### config.mk
export PLATFORM = asap7
export DESIGN_NAME = button_mode_ctrl
export DESIGN_NICKNAME = d
export VERILOG_FILES = /design/src/rtl/watch_pkg.sv /design/src/rtl/btn_debounce.sv /design/src/rtl/button_mode_ctrl.sv
export SDC_FILE = /design/constraint.sdc
export NUM_CORES = 1
export LEC_CHECK = 0
export BUFFER_PORTS_ARGS = -buffer_cell BUFx4_ASAP7_75t_R
export CAP_MARGIN = 20
export CORE_ASPECT_RATIO = 0.8
export CORE_MARGIN = 0.75
export CORE_UTILIZATION = 50
export CORNER = TC
export DETAILED_ROUTE_END_ITERATION = 7
export MAX_ROUTING_LAYER = M5
export PLACE_DENSITY = 0.69
export SYNTH_ARGS = -nofsm -noshare
export SYNTH_HDL_FRONTEND = slang
export SYNTH_HIERARCHICAL = 1
export SYNTH_MINIMUM_KEEP_SIZE = 0
export SYNTH_SLANG_ARGS = --single-unit
### constraint.sdc
# times in ps, capacitances in fF
create_clock -name clk -period 230 [get_ports clk]
set_clock_uncertainty 5 [all_clocks]
set_input_delay 23 -clock clk [delete_from_list [all_inputs] [get_ports clk]]
set_output_delay 23 -clock clk [all_outputs]
set_load 2 [all_outputs]
### src/rtl/watch_pkg.sv
// Shared definitions for the button/mode controller: mode encoding, counter
// widths and the button index map used by the top level.
package watch_pkg;

  typedef enum logic [2:0] {
    WATCH     = 3'd0,
    STOPWATCH = 3'd1,
    ALARM     = 3'd2,
    DAY       = 3'd3
  } mode_e;

  // 8 bits covers the full DB_CYCLES range of 2..255.
  localparam int DB_CNT_W  = 8;
  localparam int RPT_CNT_W = 16;

  localparam int NUM_BTN   = 7;
  localparam int BTN_MODE  = 0;
  localparam int BTN_SET   = 1;
  localparam int BTN_RESET = 2;
  localparam int BTN_UP    = 3;
  localparam int BTN_NEXT  = 4;
  localparam int BTN_START = 5;
  localparam int BTN_STOP  = 6;

  function automatic mode_e next_mode(input mode_e m);
    case (m)
      WATCH:     return STOPWATCH;
      STOPWATCH: return ALARM;
      ALARM:     return DAY;
      default:   return WATCH;
    endcase
  endfunction

endpackage

### src/rtl/btn_debounce.sv
// One raw button: 2-flop synchronizer, stability counter, debounced level and
// a single-cycle pulse on each accepted 0->1 change.
module btn_debounce
  import watch_pkg::*;
#(
  parameter int DB_CYCLES = 16
) (
  input  logic clk,
  input  logic rst_n,
  input  logic btn_i,
  output logic level_o,
  output logic press_o
);

  logic                sync1_q;
  logic                sync2_q;
  logic                level_q;
  logic                press_q;
  logic [DB_CNT_W-1:0] cnt_q;

  always_ff @(posedge clk or negedge rst_n) begin
    if (!rst_n) begin
      sync1_q <= 1'b0;
      sync2_q <= 1'b0;
      level_q <= 1'b0;
      press_q <= 1'b0;
      cnt_q   <= '0;
    end else begin
      sync1_q <= btn_i;
      sync2_q <= sync1_q;
      press_q <= 1'b0;
      // The level flips on the DB_CYCLES-th consecutive mismatch; any agreement restarts the count.
      if (sync2_q != level_q) begin
        if (cnt_q == DB_CNT_W'(DB_CYCLES - 1)) begin
          level_q <= sync2_q;
          press_q <= sync2_q;
          cnt_q   <= '0;
        end else begin
          cnt_q <= cnt_q + DB_CNT_W'(1);
        end
      end else begin
        cnt_q <= '0;
      end
    end
  end

  assign level_o = level_q;
  assign press_o = press_q;

endmodule

### src/rtl/button_mode_ctrl.sv
// Watch front panel: debounces seven buttons, runs the mode/set-entry FSM and
// emits registered command pulses. Optional upTime auto-repeat: BUTTON_AUTO_REPEAT_EN.
// mode | WATCH=0 time display, STOPWATCH=1 timing, ALARM=2 alarm edit, DAY=3 date edit
module button_mode_ctrl
  import watch_pkg::*;
#(
  parameter int DB_CYCLES  = 16,
  parameter int RPT_DELAY  = 64,
  parameter int RPT_PERIOD = 16
) (
  input  logic       clk,
  input  logic       rst_n,
  input  logic       btnMode,
  input  logic       btnSet,
  input  logic       btnReset,
  input  logic       btnUp,
  input  logic       btnNext,
  input  logic       btnStart,
  input  logic       btnStop,
  output logic [2:0] mode,
  output logic       setValue,
  output logic       resetTime,
  output logic       upTime,
  output logic       nextd,
  output logic       start_resume,
  output logic       stop
);

  logic [NUM_BTN-1:0] raw;
  logic [NUM_BTN-1:0] lvl;
  logic [NUM_BTN-1:0] press;

  assign raw = {btnStop, btnStart, btnNext, btnUp, btnReset, btnSet, btnMode};

  for (genvar gi = 0; gi < NUM_BTN; gi++) begin : g_db
    btn_debounce #(
      .DB_CYCLES(DB_CYCLES)
    ) u_db (
      .clk    (clk),
      .rst_n  (rst_n),
      .btn_i  (raw[gi]),
      .level_o(lvl[gi]),
      .press_o(press[gi])
    );
  end

  // Only the Up level feeds the repeat logic; the other levels are kept for observability.
  logic unused_lvl;
  assign unused_lvl = ^lvl;

  mode_e mode_q;
  logic  set_q;
  logic  reset_time_q;
  logic  up_time_q;
  logic  nextd_q;
  logic  start_q;
  logic  stop_q;
  logic  rpt_fire;

`ifdef BUTTON_AUTO_REPEAT_EN
  logic [RPT_CNT_W-1:0] rpt_cnt_q;

  // Counter is held at the initial delay whenever repeating is not allowed, so a
  // release or set-entry exit cancels the next pulse immediately.
  assign rpt_fire = lvl[BTN_UP] & set_q & ~press[BTN_UP] & (rpt_cnt_q == '0);

  always_ff @(posedge clk or negedge rst_n) begin
    if (!rst_n) begin
      rpt_cnt_q <= '0;
    end else if (press[BTN_UP] || !(lvl[BTN_UP] && set_q)) begin
      rpt_cnt_q <= RPT_CNT_W'(RPT_DELAY - 1);
    end else if (rpt_cnt_q == '0) begin
      rpt_cnt_q <= RPT_CNT_W'(RPT_PERIOD - 1);
    end else begin
      rpt_cnt_q <= rpt_cnt_q - RPT_CNT_W'(1);
    end
  end
`else
  assign rpt_fire = 1'b0;
`endif

  always_ff @(posedge clk or negedge rst_n) begin
    if (!rst_n) begin
      mode_q       <= WATCH;
      set_q        <= 1'b0;
      reset_time_q <= 1'b0;
      up_time_q    <= 1'b0;
      nextd_q      <= 1'b0;
      start_q      <= 1'b0;
      stop_q       <= 1'b0;
    end else begin
      reset_time_q <= press[BTN_RESET];
      up_time_q    <= press[BTN_UP] | rpt_fire;
      nextd_q      <= press[BTN_NEXT] & set_q;
      stop_q       <= press[BTN_STOP];
      start_q      <= press[BTN_START] & ~press[BTN_STOP];
      // Mode press has priority: it leaves set-entry first, and only advances when not editing.
      if (press[BTN_MODE]) begin
        if (set_q) begin
          set_q <= 1'b0;
        end else begin
          mode_q <= next_mode(mode_q);
        end
      end else if (press[BTN_SET] && (mode_q != STOPWATCH)) begin
        set_q <= ~set_q;
      end
    end
  end

  assign mode         = mode_q;
  assign setValue     = set_q;
  assign resetTime    = reset_time_q;
  assign upTime       = up_time_q;
  assign nextd        = nextd_q;
  assign start_resume = start_q;
  assign stop         = stop_q;

endmodule

After elaboration in Yosys (flattened, before gate mapping)
Cells that the tools add are included.
{"block": "op_classes", "addsub": 7, "n_mul": 0, "div": 0, "magnitude_cmp": 0, "n_eq_ne": 17, "n_shift": 0, "mux": 31, "bitwise": 4, "n_reduce_logical": 11}
{"op": "$mux 8", "n": 14}
{"op": "$add 8x1->8 const B", "n": 7}
{"op": "$eq 8x4->1 const B", "n": 7}
{"op": "$mux 1", "n": 16}
{"op": "$reduce_and 2->1", "n": 8}
{"op": "$ne 1x1->1", "n": 7}
{"op": "$pmux 2 s3", "n": 1}
{"op": "$eq 3x1->1 const B", "n": 1}
{"op": "$eq 3x2->1 const B", "n": 1}
{"op": "$logic_not 3->1", "n": 1}
{"op": "$ne 3x1->1 const B", "n": 1}
{"op": "$and 1x1->1", "n": 2}
{"op": "$not 1->1", "n": 2}
{"op": "$reduce_bool 2->1", "n": 1}
{"op": "$logic_and 1x1->1", "n": 1}
{"block": "totals", "reg_bits": 93, "latch_bits": 0, "ram_bits": 0, "mem_bits_ro": 0, "inputBits": 9, "wordCells": 112, "memories": 0}

Longest topological paths before layout
Gate-level depths: netlist of run 1.
{"block": "depth", "word_depth": 4, "depth_mapped": 4, "mapped_depth_nobuf": 4}

Cells and area by module
Netlist of run 1, hierarchy kept.
{"mod": "btn_debounce", "instances": 7, "cells_each": 49, "area_each_um2": 8.194, "seq_area_each_um2": 4.549}
{"mod": "button_mode_ctrl", "instances": 1, "cells_each": 29, "area_each_um2": 4.826, "seq_area_each_um2": 3.033}

Worst setup path before layout of run 1
Ideal clock, no wire load.
{"block": "synth_timing", "kind": "flip-flop to flip-flop", "start": "register g_db[0].u_db.cnt_q[1]", "end": "register g_db[0].u_db.cnt_q[7]", "setup_time_ps": 19.9, "t_arrival_ps": 185.9, "required_time_ps": 205.1, "path_slack_ps": 19.2, "path_stages_with_launch": 5, "path_buffers": 1, "period_less_slack_ps": 210.8, "cell_sequence": "DFFASRHQNx1 -> OR5x1 -> BUFx6f -> OAI21x1 -> AND3x2"}
{"block": "synth_between", "elab_chain_len": 3, "word_cells_on_any_way": 4, "cone_classes": "1 x add/sub; 1 x eq/ne; 2 x mux"}
{"item": "start: declaration", "line": "btn_debounce.sv:19", "source": "logic [DB_CNT_W-1:0] cnt_q;"}
{"item": "start signal: assignment", "line": "btn_debounce.sv:39", "source": "cnt_q <= cnt_q + DB_CNT_W'(1);"}
{"item": "$add 8x1->8 / $eq 8x4->1 (equally long branches)", "line": "btn_debounce.sv:39, btn_debounce.sv:34"}
{"item": "$mux 8 *", "line": "btn_debounce.sv:34", "source": "if (cnt_q == DB_CNT_W'(DB_CYCLES - 1)) begin"}
{"item": "$mux 8 *", "line": "btn_debounce.sv:33", "source": "if (sync2_q != level_q) begin"}
Mark *: on every way between the ends. The rest lies on a longest branch, timed or not.
A chain may end at the register's enable or synchronous reset.

Final worst setup path of run 1
{"block": "layout_timing", "start": "register g_db[2].u_db.cnt_q[0]", "end": "register g_db[2].u_db.cnt_q[6]"}
{"block": "layout_between", "elab_chain_len": 3, "word_cells_on_any_way": 4, "cone_classes": "1 x add/sub; 1 x eq/ne; 2 x mux"}
{"item": "start: declaration", "line": "btn_debounce.sv:19"}
{"item": "start signal: assignment", "line": "btn_debounce.sv:39"}
{"item": "$add 8x1->8 / $eq 8x4->1 (equally long branches)", "line": "btn_debounce.sv:39, btn_debounce.sv:34"}
{"item": "$mux 8 *", "line": "btn_debounce.sv:34"}
{"item": "$mux 8 *", "line": "btn_debounce.sv:33"}
Marked as above.

==> impl.org, run 1 <==
** Logic synthesis
- Main synth FF type :: DFFASRHQNx1_ASAP7_75t_R
- Synthesized area per cell :: 0.167 µm²
- Mapped Area :: 62.2 µm²
- Of the total synthesized cell area, the portion taken by XOR and XNOR cells is 0.0417.
- Yosys top cell area share :: 0.561
- Dominant cell by count in the synthesized netlist :: DFFASRHQNx1_ASAP7_75t_R
- Synthesis inferred 92 register bits.
- After synthesis, the largest family of logic cells by area is simple AND/OR/NAND/NOR gates.
- Area leader, netlist :: DFFASRHQNx1_ASAP7_75t_R
- Counting instances in the post-synthesis netlist gives the leading cell types as DFFASRHQNx1_ASAP7_75t_R (92), INVx1_ASAP7_75t_R (41), OAI21x1_ASAP7_75t_R (28), AND2x2_ASAP7_75t_R (23).
- By area the synthesized netlist is led by DFFASRHQNx1_ASAP7_75t_R (56%), OAI21x1_ASAP7_75t_R (5.3%), NOR3x1_ASAP7_75t_R (3.6%).
- Of the total synthesized cell area, the portion taken by full adders, half adders and majority gates is 0.
- Sequential element share of the synthesized area :: 0.561
- Share of flip-flops with an asynchronous set or reset after synthesis :: 1.00
- Compound-gate portion of the synthesized area :: 0.105
- The Yosys step of the flow raised 39 warnings.
- Synth cell types :: 28
- Of the total synthesized cell area, the portion taken by AND, OR, NAND and NOR gates is 0.226.
- Synthesis produced a netlist whose cell count is ~370.

** STA
- For the pin with the worst max-slew slack, the measured transition is 88.5 ps.
- Count of endpoints failing hold in the final timing report :: 0
- Final setup fails :: 0
- RSZ-0062 raised after global routing :: false
- Period utilization :: 0.966
- Pins Over Slew Limit :: 0
- Setup TNS after final layout :: 0 ps
- Headroom to the max-slew limit :: 0.723
- The worst path meets setup with 7.93 ps of slack.
- Final critical delay including setup and external delays :: 222 ps
- Derived from the worst setup path, the maximum achievable clock frequency is about 4500 MHz.

** Worst setup path
- Destination of the critical timing path :: g_db[2].u_db/cnt_q[6]$_DFF_PN0_
- Worst Setup Path Type :: reg2reg
- Critical Path Stages :: 3
- Slowest stage delay, CP :: 83 ps
- Setup crit end kind :: flip-flop
- The setup check on the worst reg-to-reg path leaves a slack of 8 ps.
- Required time at the endpoint of the critical path :: 283 ps
- Family with the most delay on the worst path :: flip-flops
- Start of the worst register-to-register path :: g_db[2].u_db/cnt_q[0]$_DFF_PN0_
- At the worst endpoint, the arrival time is 275 ps.
- Critical path launch point :: g_db[2].u_db/cnt_q[0]$_DFF_PN0_
- Cell with the biggest individual delay on the critical path :: DFFASRHQNx1_ASAP7_75t_R
- Top fanout value on the critical path :: 6
- Counting cells, the worst reg-to-reg path comes to 3.
- STA classifies the critical path startpoint as a flip-flop.
- Buffers and inverters on the worst path :: 1
- The critical path goes through OR5x1, BUFx3, OA211x2.
- FF-to-FF End :: g_db[2].u_db/cnt_q[6]$_DFF_PN0_

** Final layout
- Summing all non-filler instances in the final layout gives an area of 74.4 µm².
- Relative to the synthesized area, the layout overhead comes to 19.7%.
- For this run, the number of standard cells in the final layout without fillers is 602.
- After the last flow step, the layout net total stands at roughly 530.
- After filler insertion, the fill cell instance count of the layout stands at roughly 670.
- Of the cells placed in the final design, the portion with a size suffix greater than 1 is 0.328.
- The number of antenna diodes in the final layout is 0.

** Die
- Number of top-level pins :: 18
- Die area :: 160 µm²
- The die is 11.5 µm tall.
- Width of the chip :: between 10 and 15 µm
- The total area inside the core boundary comes to 121 µm².
- The initial utilization of the core area, before any placement, comes to 0.515.
- Count of standard-cell rows :: 36

** Clock tree
- Root Buffer :: BUFx4_ASAP7_75t_R
- Num CTS Buffers :: 9
- No sink is reached through more buffers than the 2 on the longest clock path.
- At the later pin of the worst-skew pair, clock insertion delay measures 65 ps.
- The clock drives 92 sinks.
- Reg clk slew, reported paths :: approximately 26 ps
- TritonCTS built the clock tree.
- The H-tree generated during clock tree synthesis spans 3 levels.
- The number of gates resized after CTS was 0.

** Route
- After detailed routing, the M4 layer carries 44 µm of wire.
- Average detailed-routed wire length per instance :: around 1.5 µm
- DRC marker count from the first detailed-route iteration :: 128
- The routed design has approximately 880 µm of wire.
- Detailed-routing wirelength on M2 :: 346 µm
- In the routed design, unresolved DRC markers number 0.
- In this run the remaining antenna-violating nets after routing total 0.
- Detailed routing inserted a total of 3,750 vias.
- Via count normalized by instance count :: 6.23
- The pre-antenna-repair detailed-routing pass consisted of 3 iterations.
- In the detailed route, the total length drawn on M3 is 475 µm.

** Power and ir drop
- Maximum vdd drop :: between 3 and 4 mV
- P per Cell Area :: just under 9000 nW/µm²
- Leakage Power :: between 50 and 60 nW
- Final total power :: roughly 0.66 mW

** Place
- In this run the cell area measured after placement is between 70 and 80 µm².
- Half-perimeter wire length after placement :: 620 µm
- Routability congestion estimate from global placement :: 0.589
- Total instance count after detailed placement :: 561
- Buffers placed on the I/O ports in this run total 16.
- Prior to clock tree synthesis, the placed netlist has a worst setup slack of 14.4 ps.

** Hold path
- Worst min path class :: in2async

** GRT
- Entering global routing, the biggest net connects 54 pins.
- Overall Global Routing Usage :: 0.0944
- Global-route wire length before repair :: 1540 µm
- The number of global-route vias before repair is 3,648.
- Global routing finished with a remaining overflow of 0.

** Flow run
- The tool flagged a number of max-cap violations equal to 0.

** Outcome
- Outcome :: completed
## per-stage QoR
stage | hold slack [ps] | utilization
after floorplan | -3.16 | -
after global placement | 28.3 | 0.587
after detailed placement | 28.1 | 0.587
after CTS | 7.46 | 0.616
after global routing | 4.82 | 0.616
final | 3.73 | 0.616
## power breakdown
group	switching (mW)	total (mW)	internal [mW]	leakage [nW]
clock	0.153	0.271	0.117	2.01
sequential	0.0110	0.311	0.300	13.8
combinational	0.0428	0.0799	0.0371	38.2
total	0.207	0.662	0.454	54.0
## worst min path at each step
stage / from / endpoint / slack [ps] / cells after the start
finish: rst_n / g_db[5].u_db/cnt_q[4]$_DFF_PN0_ / 4 / 4
global route: btnMode / g_db[0].u_db/sync1_q$_DFF_PN0_ / 5 / 4
CTS: btnStart / g_db[5].u_db/sync1_q$_DFF_PN0_ / 7 / 4
detailed placement: rst_n / g_db[1].u_db/cnt_q[6]$_DFF_PN0_ / 28 / 1
global placement: rst_n / g_db[1].u_db/cnt_q[6]$_DFF_PN0_ / 28 / 1
floorplan: rst_n / g_db[0].u_db/cnt_q[0]$_DFF_PN0_ / -3 / 0
## routing by layer
metal / track usage / up-vias / share of wire
M1: - / 1446 / -
M5: 0.0130 / 0 / 0.014
M4: 0.0280 / 15 / 0.050
M7: - / - / 0
M2: 0.151 / 2187 / 0.39
M3: 0.159 / 102 / 0.54
M6: - / 0 / 0
## worst reg2reg max path, delay by kind of cell (launching register included)
kind | cells | stage delay, ps
buffers and inverters | 1 | 32
and+or+nand+nor | 1 | 65
DFF | 1 | 83
AOI/OAI and AO/OA | 1 | 31
## cell families (layout without fill, tap and decap cells)
kind of cell    after synthesis  in the layout
flops                        92             92
compound gates               58             58
buf+inv                      59            133
simple gates                138            138
xor+xnor                     16             16
other cells                   9             93
## placed cells by master, fill, tap and decap left out, types with 8 or more instances in the layout
cell type / n
XOR2x2_ASAP7_75t_R: 14
NOR3x1_ASAP7_75t_R: 14
OR3x1_ASAP7_75t_R: 14
BUFx2_ASAP7_75t_R: 26
AOI21x1_ASAP7_75t_R: 8
AND3x1_ASAP7_75t_R: 21
OA21x2_ASAP7_75t_R: 15
AND2x2_ASAP7_75t_R: 23
BUFx4_ASAP7_75t_R: 25
NAND2x1_ASAP7_75t_R: 21
OAI21x1_ASAP7_75t_R: 28
DFFASRHQNx1_ASAP7_75t_R: 92
TIEHIx1_ASAP7_75t_R: 92
BUFx3_ASAP7_75t_R: 32
INVx1_ASAP7_75t_R: 41
AND3x2_ASAP7_75t_R: 8
## cell type report
class	count	area, µm²	share of cell area
Tap cell	72	2.10	0.0282
Tie cell	93	4.07	0.0547
Clock inverter	3	0.233	0.00313
Inverter	44	2.08	0.0280
Timing Repair Buffer	73	6.39	0.0858
Sequential cell	92	34.9	0.469
Clock buffer	13	1.44	0.0194
Multi-Input combinational cell	212	23.2	0.312
## registers in the layout, summed over array words and instances, names as in the netlist, 2 cells and up
signal / count
mode: 2
g_db.u_db/sync2_q: 7
g_db.u_db/cnt_q: 56
g_db.u_db/press_o: 7
g_db.u_db/level_o: 7
g_db.u_db/sync1_q: 7
## what timing repair did
action                                 in CTS  in global routing
hold buffers                               24                  0
setup endpoints to repair                   0                  1
setup buffers                               0                  1
endpoints found under the hold margin      25                  0
Power figures use the tool's default switching activity.
==> run 2: changes to the inputs <==
--- a/config.mk
+++ b/config.mk
@@ -9,11 +9,10 @@
 export CAP_MARGIN = 20
 export CORE_ASPECT_RATIO = 0.8
 export CORE_MARGIN = 0.75
-export CORE_UTILIZATION = 50
+export CORE_UTILIZATION = 35
 export CORNER = TC
 export DETAILED_ROUTE_END_ITERATION = 7
 export MAX_ROUTING_LAYER = M5
-export PLACE_DENSITY = 0.69
 export SYNTH_ARGS = -nofsm -noshare
 export SYNTH_HDL_FRONTEND = slang
 export SYNTH_HIERARCHICAL = 1
==> constraint.sdc (replaced) <==
# times in ps, capacitances in fF
create_clock -name clk -period 282 [get_ports clk]
set_clock_uncertainty 5 [all_clocks]
set_input_delay 28.2 -clock clk [delete_from_list [all_inputs] [get_ports clk]]
set_output_delay 28.2 -clock clk [all_outputs]
set_load 2 [all_outputs]
==> run 2 against run 1 <==
  * Sequential power fell by 17%
  * Count of clock-buffer cells in the layout rose by 1
  * Register-to-register slack improved by 46 ps
  * Cell count fell by 3.2%
==> impl.org, run 2 (synthesis gave the netlist of run 1 again) <==
** GRT
- The total grt overflow came to 0 (unchanged).
- The layer carrying the most global-route usage is M2 (was M3).
- The M4 capacity usage during global routing came to 0.0184 (was 0.0280).
- Via count of the first global-routing pass :: 3,268 (was 3,648)
- The global-route wire length before repair is 1420 µm (was 1540 µm).
- The total global-route track usage came to 0.0635 (was 0.0944).
- The largest net degree at the start of global routing was 53 (was 54).
- M3 GRT Util :: 0.0900 (was 0.159)
- Routing usage on M2 :: 0.119 (was 0.151)

** Route
- Average detailed-routed wire length per instance :: 1.42 µm (was 1.46 µm)
- The residual DRC count was 0 (unchanged).
- Drt first pass iters :: 3 (unchanged)
- The sum of M4 wire segment lengths after detailed routing was 45 µm (was 44 µm).
- Detailed-routing wirelength on M2 :: 367 µm (was 346 µm)
- The M3 layer wire length in the routed design is 398 µm (was 475 µm).
- The post-detailed-route via-to-cell ratio came to 6.04 (was 6.23).
- Count of vias placed by the detailed router :: 3,521 (was 3,750)
- The final routed wirelength across all metal layers is 828 µm (was 878 µm).
- DRC marker count from the first detailed-route iteration :: 135 (was 128)
- The count of nets left with antenna violations after detail routing was 0 (unchanged).

** Place
- The global placement routability congestion came to 0.561 (was 0.589).
- The pre-CTS setup slack came to 59.6 ps (was 14.4 ps).
- The cell count after placement was 544 (was 561).
- Half-perimeter wire length after placement :: 575 µm (was 620 µm)
- The number of port buffers came to 16 (unchanged).

** Clock tree
- The number of gates given a new drive strength after cts came to 0 (unchanged).
- Num Clock Sinks :: 92 (unchanged)
- The buffer cell driving the clock tree root is BUFx4_ASAP7_75t_R (unchanged).
- The H-tree level count is 3 (unchanged).
- The clock transition at the registers of the reported paths was 25 ps (was 26 ps).
- The clock tree buffer depth came to 2 (unchanged).
- Num CTS Buffers :: 9 (unchanged)
- Source-to-sink clock delay at the later pin of the worst-skew pair :: 65 ps (about the same)
- CTS tree :: built (unchanged)

** Final layout
- The area taken by flip-flops and latches came to 34.9 µm² (unchanged).
- Flip-flop count of the largest register, all copies and words added :: 56 (unchanged)
- Share of layout cells above drive strength 1 :: 0.284 (was 0.328)
- Post-route insts no fill :: 583 (was 602)
- Number of antenna repair diodes :: 0 (unchanged)
- Commonest cells after routing, fill and taps aside: DFFASRHQNx1_ASAP7_75t_R (92), TIEHIx1_ASAP7_75t_R (92), INVx1_ASAP7_75t_R (41) (unchanged).
- Area used by multi-input combinational logic :: 23.2 µm² (unchanged)
- Largest Register :: g_db.u_db/cnt_q (unchanged)
- The filler cell count came to 841 (was 666).
- Area growth syn-to-layout :: 15.7% (was 19.7%)
- Number of nets in the layout :: 502 (was 534)

** STA
- Final Worst Setup Slack :: 54.2 ps (was 7.93 ps)
- The number of failing setup endpoints in the final timing report came to 0 (unchanged).
- Pins Over Slew Limit :: 0 (unchanged)
- Max Clk Rate :: between 4000 and 5000 MHz
- The final-layout setup total negative slack was 0 ps (unchanged).
- RSZ-0062 raised after global routing :: false (unchanged)
- Final critical delay including setup and external delays :: 228 ps
- Worst-margin pin slew :: 175 ps (was 88.5 ps)
- The number of endpoints with negative hold slack in the final report came to 0 (unchanged).
- The relative max-transition margin came to 0.452 (was 0.723).
- Period utilization :: 0.808

** Die
- Die height :: 13.4 µm (was 11.5 µm)
- Width of the chip :: 16.4 µm (was 14.0 µm)
- Count of standard-cell rows :: 43 (was 36)
- Floorplan core area :: 172 µm² (was 121 µm²)
- Number of top-level pins :: 18 (unchanged)
- Die area :: 220 µm² (was 160 µm²)
- Effective utilization at floorplan :: 0.361 (was 0.515)

** Worst setup path
- Required time at the endpoint of the critical path :: 249 ps (was 283 ps)
- The critical path data arrival time came to 195 ps (was 275 ps).
- The sort of element at the start of the critical path was a flip-flop (unchanged).
- Top fanout value on the critical path :: 3 (was 6)
- The kind of end point of the critical path is an output port (was flip-flop).
- The kind of critical path is reg2out (was reg2reg).

** Power and ir drop
- Maximum vdd drop :: 2.61 mV (was 3.35 mV)
- The power per cell area came to 7270 nW/µm² (was 8890 nW/µm²).
- Leakage Power :: 48.3 nW (was 54.0 nW)

** Hold path
- Worst min path class :: in2async (unchanged)

** Outcome
- Outcome: completed (unchanged).

** Flow run
- Number of max-cap violations :: 0 (unchanged)
[run 2: final cells by class]
cell class	count	share of cell area
flip-flops and latches	92	0.485
multi-input cells	212	0.323
tie cells	93	0.0565
repair buffers	41	0.0499
well taps	86	0.0349
inverters	44	0.0290
clock buffers	14	0.0211
clock inverters	1	0.00101
[run 2: layer usage]
| layer | vias to the layer above | share of wire |
|---|---|---|
| M1 | 1382 | - |
| M2 | 2032 | 0.44 |
| M3 | 90 | 0.48 |
| M4 | 17 | 0.054 |
| M5 | 0 | 0.019 |
| M6 | 0 | 0 |
| M7 | - | 0 |
[run 2: worst paths after layout]
check,startpoint,endpoint,slack (ps),depth (start not counted)
max,setValue$_DFFE_PN0P_,setValue,54,2
min,rst_n,g_db[1].u_db/cnt_q[1]$_DFF_PN0_,10,4
max reg2reg,g_db[2].u_db/cnt_q[1]$_DFF_PN0_,g_db[2].u_db/cnt_q[7]$_DFF_PN0_,54,3
min reg2reg,g_db[0].u_db/sync1_q$_DFF_PN0_,g_db[0].u_db/sync2_q$_DFF_PN0_,40,1
max in group asynchronous,rst_n,g_db[6].u_db/cnt_q[7]$_DFF_PN0_,190,4
min in group clk,btnMode,g_db[0].u_db/sync1_q$_DFF_PN0_,14,4
[run 2: report_power, final]
part | total [mW] | switching (mW) | internal (mW)
registers | 0.258 | 0.0129 | 0.245
clock network | 0.212 | 0.116 | 0.0960
logic | 0.0526 | 0.0287 | 0.0238
[run 2: critical path: stages (launching register included)]
cell and delay [ps]:
DFFASRHQNx1_ASAP7_75t_R 90, INVx8_ASAP7_75t_R 15, BUFx4_ASAP7_75t_R 27
[run 2: through the flow]
step	hold slack, ps	utilization	area [µm²]	total power, mW
finish	10.0	0.417	71.9	0.523
global route	7.42	0.417	71.9	0.546
CTS	9.84	0.417	71.9	0.530
detailed placement	35.8	0.398	68.6	0.312
global placement	35.8	0.398	68.6	0.311
floorplan	2.04	-	65.9	0.298
[run 2: timing repair]
item,CTS,global route
hold endpoints to repair,47,0
setup buffers,0,0
hold buffers,24,0
